$ cat src/rtl/alu_nibble_seq.sv
// Wide ALU built from one 4-bit slice, one nibble per cycle LSB first; flags valid with done.
// Latency: done NIB+1 edges after the accepting edge (counting it); start is ignored while busy (no queueing).

module alu4 (
    input  logic [3:0] A,
    input  logic [3:0] B,
    input  logic       cIn,
    input  logic [2:0] ctrl,
    output logic [3:0] aluOut,
    output logic       cOut
);
    logic [4:0] sum;

    always_comb begin
        sum    = '0;
        aluOut = '0;
        cOut   = 1'b0;
        case (ctrl)
            3'b000: aluOut = B;
            3'b010: begin
                sum    = {1'b0, A} + {1'b0, B} + {4'b0, cIn};
                aluOut = sum[3:0];
                cOut   = sum[4];
            end
            3'b011: begin
                // Subtract as A + ~B + cIn; the first nibble gets cIn=1
                sum    = {1'b0, A} + {1'b0, ~B} + {4'b0, cIn};
                aluOut = sum[3:0];
                cOut   = sum[4];
            end
            3'b100:  aluOut = A & B;
            3'b101:  aluOut = A | B;
            3'b110:  aluOut = A ^ B;
            default: aluOut = '0;
        endcase
    end
endmodule

module alu_nibble_seq #(
    parameter int WIDTH = 64
) (
    input  logic             clk,
    input  logic             reset,
    input  logic             start,
    input  logic [WIDTH-1:0] A,
    input  logic [WIDTH-1:0] B,
    input  logic [2:0]       ctrl,
    output logic             busy,
    output logic             done,
    output logic             err,
    output logic [WIDTH-1:0] result,
    output logic             zero,
    output logic             negative,
    output logic             carryOut,
    output logic             overflow
);
    localparam int NIB = WIDTH / 4;
    localparam int CW  = $clog2(NIB);

    typedef enum logic [1:0] {IDLE, RUN, FIN} state_t;

    state_t           state, state_nxt;
    logic [WIDTH-1:0] a_q, b_q;
    logic [2:0]       ctrl_q;
    logic             carry_q;
    logic [CW-1:0]    cnt_q;

    logic             legal, accept, last, arith;
    logic [3:0]       nib_a, nib_b, alu_out;
    logic             alu_cout;
    logic [WIDTH-1:0] full_res;
    logic             ovf_nxt;

    assign legal = (ctrl == 3'b000) || (ctrl == 3'b010) || (ctrl == 3'b011) ||
                   (ctrl == 3'b100) || (ctrl == 3'b101) || (ctrl == 3'b110);

    assign nib_a = a_q[{cnt_q, 2'b00} +: 4];
    assign nib_b = b_q[{cnt_q, 2'b00} +: 4];

    alu4 u_alu4 (
        .A      (nib_a),
        .B      (nib_b),
        .cIn    (carry_q),
        .ctrl   (ctrl_q),
        .aluOut (alu_out),
        .cOut   (alu_cout)
    );

    always_comb begin
        state_nxt = state;
        accept    = 1'b0;
        last      = 1'b0;
        case (state)
            IDLE: begin
                if (start && legal) begin
                    accept    = 1'b1;
                    state_nxt = RUN;
                end
            end
            RUN: begin
                if (cnt_q == CW'(NIB - 1)) begin
                    last      = 1'b1;
                    state_nxt = FIN;
                end
            end
            FIN:     state_nxt = IDLE;
            default: state_nxt = IDLE;
        endcase
    end

    // The top nibble is produced last, so splice it in to see the final result a cycle early
    assign full_res = {alu_out, result[WIDTH-5:0]};
    assign arith    = (ctrl_q[2:1] == 2'b01);

    always_comb begin
        ovf_nxt = 1'b0;
        if (ctrl_q == 3'b010)
            ovf_nxt = (a_q[WIDTH-1] == b_q[WIDTH-1]) && (full_res[WIDTH-1] != a_q[WIDTH-1]);
        else if (ctrl_q == 3'b011)
            ovf_nxt = (a_q[WIDTH-1] != b_q[WIDTH-1]) && (full_res[WIDTH-1] != a_q[WIDTH-1]);
    end

    always_ff @(posedge clk or posedge reset) begin
        if (reset) begin
            state    <= IDLE;
            a_q      <= '0;
            b_q      <= '0;
            ctrl_q   <= '0;
            carry_q  <= 1'b0;
            cnt_q    <= '0;
            err      <= 1'b0;
            result   <= '0;
            zero     <= 1'b0;
            negative <= 1'b0;
            carryOut <= 1'b0;
            overflow <= 1'b0;
        end else begin
            state <= state_nxt;
            err   <= (state == IDLE) && start && !legal;
            if (accept) begin
                a_q     <= A;
                b_q     <= B;
                ctrl_q  <= ctrl;
                carry_q <= ctrl[0];
                cnt_q   <= '0;
            end
            if (state == RUN) begin
                result[{cnt_q, 2'b00} +: 4] <= alu_out;
                carry_q                     <= alu_cout;
                cnt_q                       <= cnt_q + CW'(1);
            end
            if (last) begin
                zero     <= ~|full_res;
                negative <= full_res[WIDTH-1];
                carryOut <= arith & alu_cout;
                overflow <= ovf_nxt;
            end
        end
    end

    assign busy = (state == RUN);
    assign done = (state == FIN);
endmodule
$ cat config.mk
export PLATFORM = asap7
export DESIGN_NAME = alu_nibble_seq
export DESIGN_NICKNAME = d
export VERILOG_FILES = /design/src/rtl/alu_nibble_seq.sv
export SDC_FILE = /design/constraint.sdc
export NUM_CORES = 1
export LEC_CHECK = 0
export ABC_AREA = 0
export ABC_CLOCK_PERIOD_IN_PS = 860
export BUFFER_PORTS_ARGS = -buffer_cell BUFx2_ASAP7_75t_R
export CORE_MARGIN = 1
export CORE_UTILIZATION = 58
export CORNER = TC
export DETAILED_ROUTE_END_ITERATION = 12
export PLACE_DENSITY = 0.89
export SKIP_CTS_REPAIR_TIMING = 1
export SLEW_MARGIN = 20
export SYNTH_ARGS = -nofsm -noshare
export SYNTH_HDL_FRONTEND = slang
export SYNTH_HIERARCHICAL = 1
export SYNTH_MINIMUM_KEEP_SIZE = 0
export SYNTH_SLANG_ARGS = --single-unit
$ cat constraint.sdc
# times in ps, capacitances in fF
create_clock -name clk -period 860 [get_ports clk]
set_clock_uncertainty 20 [all_clocks]
set_input_delay 0 -clock clk [delete_from_list [all_inputs] [get_ports clk]]
set_output_delay 0 -clock clk [all_outputs]
set_load 1 [all_outputs]
==> results of run 1 <==
==> power groups by stage <==
stage	Clock [W]	Combinational, W	Sequential [W]
6_report	0.000255	0.00110	0.000580
5_1_grt	0.000263	0.00113	0.000585
4_1_cts	0.000251	0.000960	0.000574
3_5_place_dp	0	0.000957	0.000580
3_3_place_gp	0	0.000938	0.000579
2_1_floorplan	0	0.000851	0.000565
==> cells in the mapped netlist (all sizes together), types with 16 or more instances <==
cell	instances
OR3	29
AND2	18
INV	154
OR2	72
AND4	16
NAND2	164
OA211	63
BUF	80
OA21	171
NOR2	31
DFFASRHQN	207
AO21	73
==> worst max-delay path: stages (launching register included) <==
cell and delay, ps:
DFFASRHQNx1 65, BUFx10 46, NAND2x1 44, OA211x2 34, OA21x2 23, AO21x1 16
AO21x1 30, INVx1 22, FAx1 62, FAx1 43, AO21x1 31, XNOR2x2 26
AO221x1 57, INVx1 55, AND4x1 38, AND5x1 41, AND4x1 29, AO32x2 27
==> worst min-delay path by stage <==
stage	end	cells after the start	start
detailed placement	b_q[37]	2	B[37]
floorplan	err	1	ctrl[0]
global placement	b_q[37]	2	B[37]
finish	a_q[9]	3	A[9]
CTS	a_q[26]	2	A[26]
global route	a_q[47]	3	A[47]
==> per-layer routing <==
metal  routed length, µm  vias to the layer above  part of all wire [%]
M1                     -                     4961                     -
M2                  1230                     7427                    28
M3                  2380                     1405                    54
M4                   650                      187                    15
M5                   186                        2                   4.2
M6                     0                        2                     0
M7                     1                        -                 0.022
==> placed cells by master (no fill, tap or decap), drive strengths merged, types with 2 or more instances in the layout <==
cell	synthesis	final
OR3	29	29
OA21	171	171
AO221	2	2
AOI21	7	7
AND3	15	15
AO32	5	5
XNOR2	4	4
NAND2	164	164
NOR2	31	31
OR2	72	72
FA	5	5
TIEHI	1	207
AND5	9	9
AND4	16	16
NAND3	2	2
DFFASRHQN	207	207
OAI21	10	10
BUF	80	592
AO21	73	73
OA211	63	63
OR4	4	4
MAJ	3	3
INV	154	155
AND2	18	18
XOR2	3	3
==> final cells by class <==
cell class,instances,area [µm²]
clock buffers,42,6.79
clock inverters,1,0.0729
fillers,1100,57.7
inverters,154,7.03
multi-input cells,711,70.3
flip-flops and latches,207,78.5
well taps,122,3.56
tie cells,207,9.05
repair buffers,550,41.8
==> logic make-up (layout without fill, tap and decap cells) <==
| family | Yosys count | in the layout | synth area share (%) |
|---|---|---|---|
| and+or+nand+nor | 360 | 360 | 20.1 |
| AOI/OAI and AO/OA | 336 | 336 | 21.6 |
| buffers and inverters | 234 | 747 | 8.35 |
| DFF | 207 | 207 | 48.3 |
| adders and majority gates | 8 | 8 | 0.880 |
| xor gates and xnor gates | 7 | 7 | 0.691 |
| other | 1 | 207 | 0.0269 |
==> registers in the layout, indices dropped and copies added (netlist names) <==
signal	cells
a_q	64
b_q	64
result	64
cnt_q	4
ctrl_q	3
state	2
carryOut	1
carry_q	1
err	1
negative	1
overflow	1
zero	1
==> through the flow <==
| stage | total power (W) | area (µm²) | utilization [%] | cells |
|---|---|---|---|---|
| 2_1_floorplan | 0.00142 | 171 | - | 1359 |
| 4_1_cts | 0.00178 | 191 | 69.6 | 1657 |
| 5_1_grt | 0.00198 | 217 | 79.0 | 1994 |
| 6_report | 0.00193 | 217 | 79.0 | 1994 |
| 3_5_place_dp | 0.00154 | 184 | 67.1 | 1614 |
| 3_3_place_gp | 0.00152 | 184 | 67.1 | 1614 |
==> results by group, run 1 <==
Critical path
  • Critical Path AT: roughly 850 ps
  • Required @ worst endpoint: 919 ps
  • Worst-path maximum fanout: 126
  • Worst Setup EP: zero
  • R2r startpoint: cnt_q[1]
  • Type of origin of the critical path: flip-flop
  • Critical Path Source: cnt_q[1]
  • Crit. End Element: flip-flop
  • Reg-to-Reg End: zero
  • Crit path kind: reg -> reg
  • Reg2Reg Depth: 17
  • Reg2Reg Setup Slack: 67 ps

Power
  • Clock group share of total power: 13.2%
  • Flop pwr share: 30.0%
  • Logic pwr share: 56.8%
  • VDD IR-drop max: 0.00501 V
  • Sw Ratio: roughly two fifths
  • Int Pwr: 0.00119 W
  • Pwr Density: a little under 9000 nW/µm²
  • Switching pwr: 0.000740 W
  • Pleak: 160 nW

STA
  • Final WS setup: 67.5 ps
  • RSZ-0062 raised after global routing: no
  • F_max: 1.26 GHz
  • Tightest Pin Transition: 316 ps
  • Setup TNS: 0 ps
  • Slew Limit Headroom: under 10%
  • Fraction of the cycle the final worst path needs: 92.2%
  • Final Hold Viols: roughly 130
  • Worst hold slack: -81.0 ps
  • Crit path time final: 793 ps
  • Max Slew Vio Count: 0
  • Setup Viol. Count Final: 0

Routing
  • Detail Route Antenna Nets: 0
  • Vias: 13,984
  • Via density per instance: 7.01
  • First-iteration detailed-routing DRC count: 449
  • Wire per inst: 2.23 µm
  • DRC errors left: 0
  • Wirelength, routed: 4450 µm
  • Drt first pass iters: 4

Yosys
  • Asr flop ratio synth: 100%
  • Ys flop type: DFFASRHQNx1
  • Cell area after synthesis: 162 µm²
  • Seq/Total Area, Yosys: a little under 50%
  • Synth Warn #: 33
  • Yosys top cell by area: DFFASRHQNx1
  • Yosys cell types: 45
  • Flop and latch count out of synthesis: 207
  • Syn avg cell area: 0.141 µm²
  • Share of the synthesized area in the top cell type: between 40 and 50%
  • Synthesized netlist cell count: 1,153
  • Ranking of synthesized cells by area: DFFASRHQNx1 48%, OA21x2 11%, NAND2x1 8.8%, OA211x2 4.5%, INVx1 4.0%

GRT
  • GRT busiest layer: M2
  • Vias in the first global route: 10,712
  • Tot GR Track Use: around an eighth
  • Congestion Overflow GR: 0
  • GR Util M2: 28.1%
  • Grt M3 use: 25.1%
  • Routing usage on M4: 3.16%
  • Global-route wire length before repair: 5490 µm
  • Largest net degree at the start of global routing: 133

Clock network
  • Max clock buf depth: 3
  • Clk sinks: 207
  • CTS buffer count: 25
  • H-Tree Depth: 1
  • Clk Latency, worst-skew pair: 100 ps
  • Root Buffer: BUFx4
  • CTS tree: built
  • Clock-pin slew on the worst setup and hold paths: 17 ps

Finish
  • Nets: around 2,000
  • Ant. Diodes: 0
  • Share of cells above drive strength 1: approximately 50%
  • Area grow syn2layout: 33.7%

Job
  • Max Cap Viol: 0

Placed design
  • Placed wire-length estimate: between 2000 and 3000 µm
  • IO buf count: 204
  • Placer Congestion: 0.586
  • Worst slack at placement: 121 ps

Outcome
  • Failing checks: negative hold slack
  • Status: finished with violations

Floorplan
  • Core area: 275 µm²
  • Initial Util: 59.1%
  • Die area: 351 µm²
  • Top Ports: a little over 200
  • Cell Rows: 61
  • DIE HEIGHT: 18.7 µm
  • Die Wd: 18.7 µm

Hold path
  • HP Class: in -> reg
Power figures use the tool's default switching activity.
==> run 2: changes to the inputs <==
--- a/config.mk
+++ b/config.mk
@@ -12,7 +12,7 @@
 export CORE_UTILIZATION = 58
 export CORNER = TC
 export DETAILED_ROUTE_END_ITERATION = 12
-export PLACE_DENSITY = 0.89
+export PLACE_DENSITY = 0.83
 export SKIP_CTS_REPAIR_TIMING = 1
 export SLEW_MARGIN = 20
 export SYNTH_ARGS = -nofsm -noshare
==> results by group, run 2 (synthesized netlist as in run 1, its figures left out) <==
Outcome
  • Status: finished with violations
  • Failing checks: negative hold slack

Finish
  • # fillers: about 1,200
  • Multi-input logic area: 70.3 µm²
  • Post-Route Utilization: 79.1%
  • Ant. Diodes: 0
  • Commonest non-fill, non-tap cell in the layout: BUFx2
  • Commonest non-fill, non-tap cells in the layout: 539 x BUFx2, 207 x DFFASRHQNx1, 207 x TIEHIx1
  • Share of cells above drive strength 1: 50.6%
  • Area grow syn2layout: 33.9%
  • Largest regs: a_q: 64 flops, b_q: 64 flops, result: 64 flops
  • Fin cells: between 1,500 and 2,000
  • Nets: about 2,000
  • Register area: 78.5 µm²

Routing
  • First-iteration detailed-routing DRC count: 453
  • Drt first pass iters: 4
  • Wire per inst: 2.12 µm
  • Detail Route Antenna Nets: 0
  • Via density per instance: between 6 and 7
  • Wirelength, routed: 4220 µm
  • Vias: 13,719
  • DRC errors left: 0

Critical path
  • CP max stage delay: 75 ps
  • Crit path kind: reg -> reg
  • Worst-path maximum fanout: 127
  • CP Cell Sequence: BUFx10 -> OA211x2 -> OR3x1 -> AND3x1 -> AO21x1 -> FAx1 -> INVx1 -> MAJx2 -> MAJx2 -> FAx1 -> AO21x1 -> NAND2x1 -> AO32x1 -> INVx1 -> NAND3x1 -> OAI21x1 -> AND4x1 -> AO21x2
  • Type of origin of the critical path: flip-flop
  • Crit-path slowest cell: AO32x1
  • Required @ worst endpoint: 928 ps
  • Crit. End Element: flip-flop
  • Critical Path AT: 873 ps

Floorplan
  • Die Wd: 18.7 µm
  • Top Ports: around 210
  • Initial Util: ~59%
  • Cell Rows: between 60 and 70
  • DIE HEIGHT: 18.7 µm
  • Core area: 275 µm²
  • Die area: 351 µm²

Placed design
  • Placed wire-length estimate: 2660 µm
  • Cells after DPL: 1,615
  • IO buf count: 204
  • Placer Congestion: a little under 0.6

Hold path
  • HP Class: in -> reg

STA
  • Fraction of the cycle the final worst path needs: 93.6%
  • Max Slew Vio Count: 0
  • Tightest Pin Transition: 246 ps
  • Slew Limit Headroom: 23.3%
  • Final Hold Viols: about 130
  • Setup Viol. Count Final: 0
  • Setup TNS: 0 ps
  • Crit path time final: between 800 and 900 ps
  • Worst hold slack: -80.2 ps
  • RSZ-0062 raised after global routing: no
  • F_max: between 1 and 1.5 GHz

GRT
  • Congestion Overflow GR: 0
  • Vias in the first global route: 10,855
  • Largest net degree at the start of global routing: about 130
  • Global-route wire length before repair: 5540 µm
  • Tot GR Track Use: 12.2%

Clock network
  • Max clock buf depth: 3
  • Clock-pin slew on the worst setup and hold paths: 16 ps
  • CTS buffer count: 25
  • Root Buffer: BUFx4
  • H-Tree Depth: 1
  • Clk sinks: 207
  • CTS tree: built
  • Clk Latency, worst-skew pair: 99 ps

Power
  • Clock group share of total power: 12.8%
  • Pleak: 160 nW
  • Logic pwr share: a little under three fifths
  • Flop pwr share: 30.2%
  • Int Pwr: roughly 0.0012 W
  • Pwr Density: 8810 nW/µm²
  • Sw Ratio: 38.1%
  • Switching pwr: 0.000730 W
  • VDD IR-drop max: 0.00584 V

Job
  • Max Cap Viol: 0
## run 2: cell count changes in the layout (fill, tap and decap cells not counted)
cell	change
BUFx10	-5
BUFx2	-2
BUFx24	+1
BUFx3	+2
BUFx6f	-1
BUFx8	+4
CKINVDCx5p33	+1
INVx3	-1
## run 2: path summary, 6_finish.rpt
path / start / end / slack (ps) / cells after the start
max: cnt_q[1] / overflow / 55 / 18
min: A[45] / a_q[45] / -80 / 3
max reg2reg: cnt_q[1] / overflow / 55 / 18
min reg2reg: result[63] / result[63] / 39 / 1
max in group asynchronous: reset / ctrl_q[2] / 643 / 12
min in group asynchronous: reset / a_q[22] / 17 / 10
## run 2: final cells by class
cell class	count	area share, %
sequential	207	36.1
multi-input combinational	711	32.3
timing repair buffer	552	19.4
tie	207	4.16
inverter	154	3.23
clock buffer	39	2.96
tap	122	1.64
clock inverter	1	0.148
## run 2: metrics by stage
step	total power (W)	setup slack (ps)	hold WS, ps	area, µm²
floorplan	0.00142	210	-10.7	171
global route	0.00197	58.3	-84.3	217
global placement	0.00152	128	7.14	184
detailed placement	0.00154	103	7.23	184
CTS	0.00178	96.7	-98.1	191
finish	0.00191	54.9	-80.2	217
## run 2: power groups by stage
stage               combinational [W]  clock [W]  sequential (W)
floorplan                    0.000851          0        0.000565
global placement             0.000943          0        0.000581
detailed placement           0.000959          0        0.000581
CTS                          0.000962   0.000242        0.000576
global route                  0.00113   0.000253        0.000585
finish                        0.00109   0.000245        0.000579
## run 2: worst max-delay path, delay by kind of cell, from the launching register on
kind            cells  cell delay, ps
compound gates      6             260
buf+inv             3             118
fa+ha+maj           4             154
simple gates        5             116
flops               1              61
## run 2: per-layer routing
metal  global-route usage, %  up-vias  routed length (µm)
M3                      25.1     1296                2200
M2                      28.8     7265                1240
M4                      3.05      188                 590
M6                         0        4                   3
M1                         -     4962                   -
M7                         0        -                  11
M5                      3.16        4                 173
==> run 3: changes to the inputs <==
--- a/config.mk
+++ b/config.mk
@@ -7,12 +7,12 @@
 export LEC_CHECK = 0
 export ABC_AREA = 0
 export ABC_CLOCK_PERIOD_IN_PS = 860
-export BUFFER_PORTS_ARGS = -buffer_cell BUFx2_ASAP7_75t_R
 export CORE_MARGIN = 1
-export CORE_UTILIZATION = 58
+export CORE_UTILIZATION = 60
 export CORNER = TC
 export DETAILED_ROUTE_END_ITERATION = 12
-export PLACE_DENSITY = 0.83
+export DONT_BUFFER_PORTS = 1
+export PLACE_DENSITY = 0.78
 export SKIP_CTS_REPAIR_TIMING = 1
 export SLEW_MARGIN = 20
 export SYNTH_ARGS = -nofsm -noshare
==> constraint.sdc (replaced) <==
# times in ps, capacitances in fF
create_clock -name clk -period 860 [get_ports clk]
set_clock_uncertainty 20 [all_clocks]
set_input_delay 0 -clock clk [delete_from_list [all_inputs] [get_ports clk]]
set_output_delay 0 -clock clk [all_outputs]
set_load 10 [all_outputs]
==> results by group, run 3 (synthesized netlist as in run 1, its figures left out) <==
Outcome
  • Status: finished with violations
  • Failing checks: negative hold slack

Critical path
  • Critical Path Source: cnt_q[1]
  • Worst-path maximum fanout: 76
  • Delay-heaviest family, CP: compound AO/OA/AOI/OAI gates
  • Required @ worst endpoint: ~930 ps
  • CP Buf/Inv Count: 3
  • Reg2Reg Depth: 18
  • Reg-to-Reg End: overflow
  • Type of origin of the critical path: flip-flop
  • Reg2Reg Setup Slack: 97 ps
  • CP max stage delay: between 70 and 80 ps
  • Crit path kind: reg -> reg
  • R2r startpoint: cnt_q[1]
  • Crit-path slowest cell: AO32x1
  • CP most frequent cell: AO21x1
  • Crit. End Element: flip-flop
  • Critical Path AT: 832 ps
  • CP Cell Sequence: BUFx6f -> OA211x2 -> OA21x2 -> AO21x1 -> AO21x1 -> FAx1 -> INVx1 -> MAJx2 -> MAJx2 -> FAx1 -> AO21x1 -> NAND2x1 -> AO32x1 -> INVx1 -> NAND3x1 -> OAI21x1 -> AND4x1 -> AO21x2

STA
  • Fraction of the cycle the final worst path needs: 88.8%
  • RSZ-0062 raised after global routing: no
  • Slew Limit Headroom: 32.2%
  • Final Hold Viols: 134
  • Setup TNS: 0 ps
  • Crit path time final: 763 ps
  • Worst hold slack: -96.2 ps
  • F_max: ~1.3 GHz
  • Max Slew Vio Count: 0
  • Setup Viol. Count Final: 0
  • Tightest Pin Transition: 217 ps

Finish
  • Register area: 78.5 µm²
  • Area grow syn2layout: 23.0%
  • Commonest non-fill, non-tap cell in the layout: BUFx2
  • Share of cells above drive strength 1: about 43%
  • Largest regs: a_q: 64 flops, b_q: 64 flops, result: 64 flops
  • # fillers: 1,198
  • Nets: 1,753
  • Multi-input logic area: 70.3 µm²
  • Commonest non-fill, non-tap cells in the layout: 299 x BUFx2, 207 x DFFASRHQNx1, 207 x TIEHIx1
  • Finished Cell Area: 200 µm²
  • Ant. Diodes: 0

GRT
  • Tot GR Track Use: 11.8%
  • Congestion Overflow GR: 0
  • Vias in the first global route: about 10,000
  • Largest net degree at the start of global routing: 208
  • Global-route wire length before repair: 5240 µm

Placed design
  • IO buf count: 0
  • Post-DP Area: 170 µm²
  • Placed wire-length estimate: 2470 µm
  • Placer Congestion: around 0.57

Floorplan
  • Top Ports: 205
  • DIE HEIGHT: 18.5 µm
  • Initial Util: approximately 60%
  • Die Wd: ~18 µm
  • Cell Rows: 60
  • Die area: around 340 µm²
  • Core area: 266 µm²

Clock network
  • CTS tree: built
  • Clk Latency, worst-skew pair: 99 ps
  • CTS buffer count: 25
  • Max clock buf depth: 3
  • Root Buffer: BUFx4
  • Clock-pin slew on the worst setup and hold paths: roughly 16 ps
  • Clk sinks: 207
  • H-Tree Depth: 1

Hold path
  • Hold depth: 2
  • Hold Path End: b_q[56]
  • HP Class: in -> reg
  • Min-Delay Startpoint: B[56]

Job
  • Max Cap Viol: 0

Routing
  • DRC errors left: 0
  • Via density per instance: 7.13
  • Wire per inst: 2.24 µm
  • First-iteration detailed-routing DRC count: roughly 370
  • Detail Route Antenna Nets: 0
  • Wirelength, routed: 3920 µm
  • Vias: 12,478
  • Drt first pass iters: 6

Power
  • Pleak: 145 nW
  • VDD IR-drop max: 0.00698 V
  • Pwr Density: 10,100 nW/µm²
-- run 3: layout make-up --
class,count,area share (%)
clock buffers,41,3.21
clock inverters,2,0.0730
inverters,154,3.52
multi-input cells,711,35.2
flip-flops and latches,207,39.3
well taps,120,1.75
tie cells,207,4.53
repair buffers,308,12.4
-- run 3: how the worst max path moves through the flow --
stage | to | slack [ps] | depth (start not counted)
after floorplan | zero | 209 | 18
after global placement | overflow | 128 | 18
after detailed placement | overflow | 115 | 18
after CTS | overflow | 109 | 18
after global routing | overflow | 76 | 18
final | overflow | 97 | 18
-- run 3: through the flow --
stage	util [%]	worst slack [ps]	cells	power [W]	hold slack, ps
2_1_floorplan	-	209	1359	0.00156	-10.7
6_report	75.1	96.7	1750	0.00201	-96.2
5_1_grt	75.1	76.2	1750	0.00207	-101
3_3_place_gp	63.7	128	1409	0.00162	-9.54
3_5_place_dp	63.7	115	1409	0.00163	-9.14
4_1_cts	66.2	109	1452	0.00187	-116
-- run 3: power breakdown --
part / switching (W) / internal, W / leakage (nW)
clock network: 0.000102 / 0.000142 / 8.80
logic: 0.000650 / 0.000539 / 98.8
registers: 0.0000997 / 0.000478 / 37.3
total: 0.000852 / 0.00116 / 145
-- run 3: metal layers --
layer | wire length, µm | vias to the layer above | track usage [%] | share of wire, %
M6 | 0 | 0 | 0 | 0
M2 | 1260 | 6816 | 27.6 | 32
M4 | 496 | 141 | 4.36 | 13
M5 | 154 | 0 | 3.65 | 3.9
M3 | 2010 | 1044 | 23.0 | 51
M7 | 0 | - | 0 | 0
M1 | - | 4477 | - | -
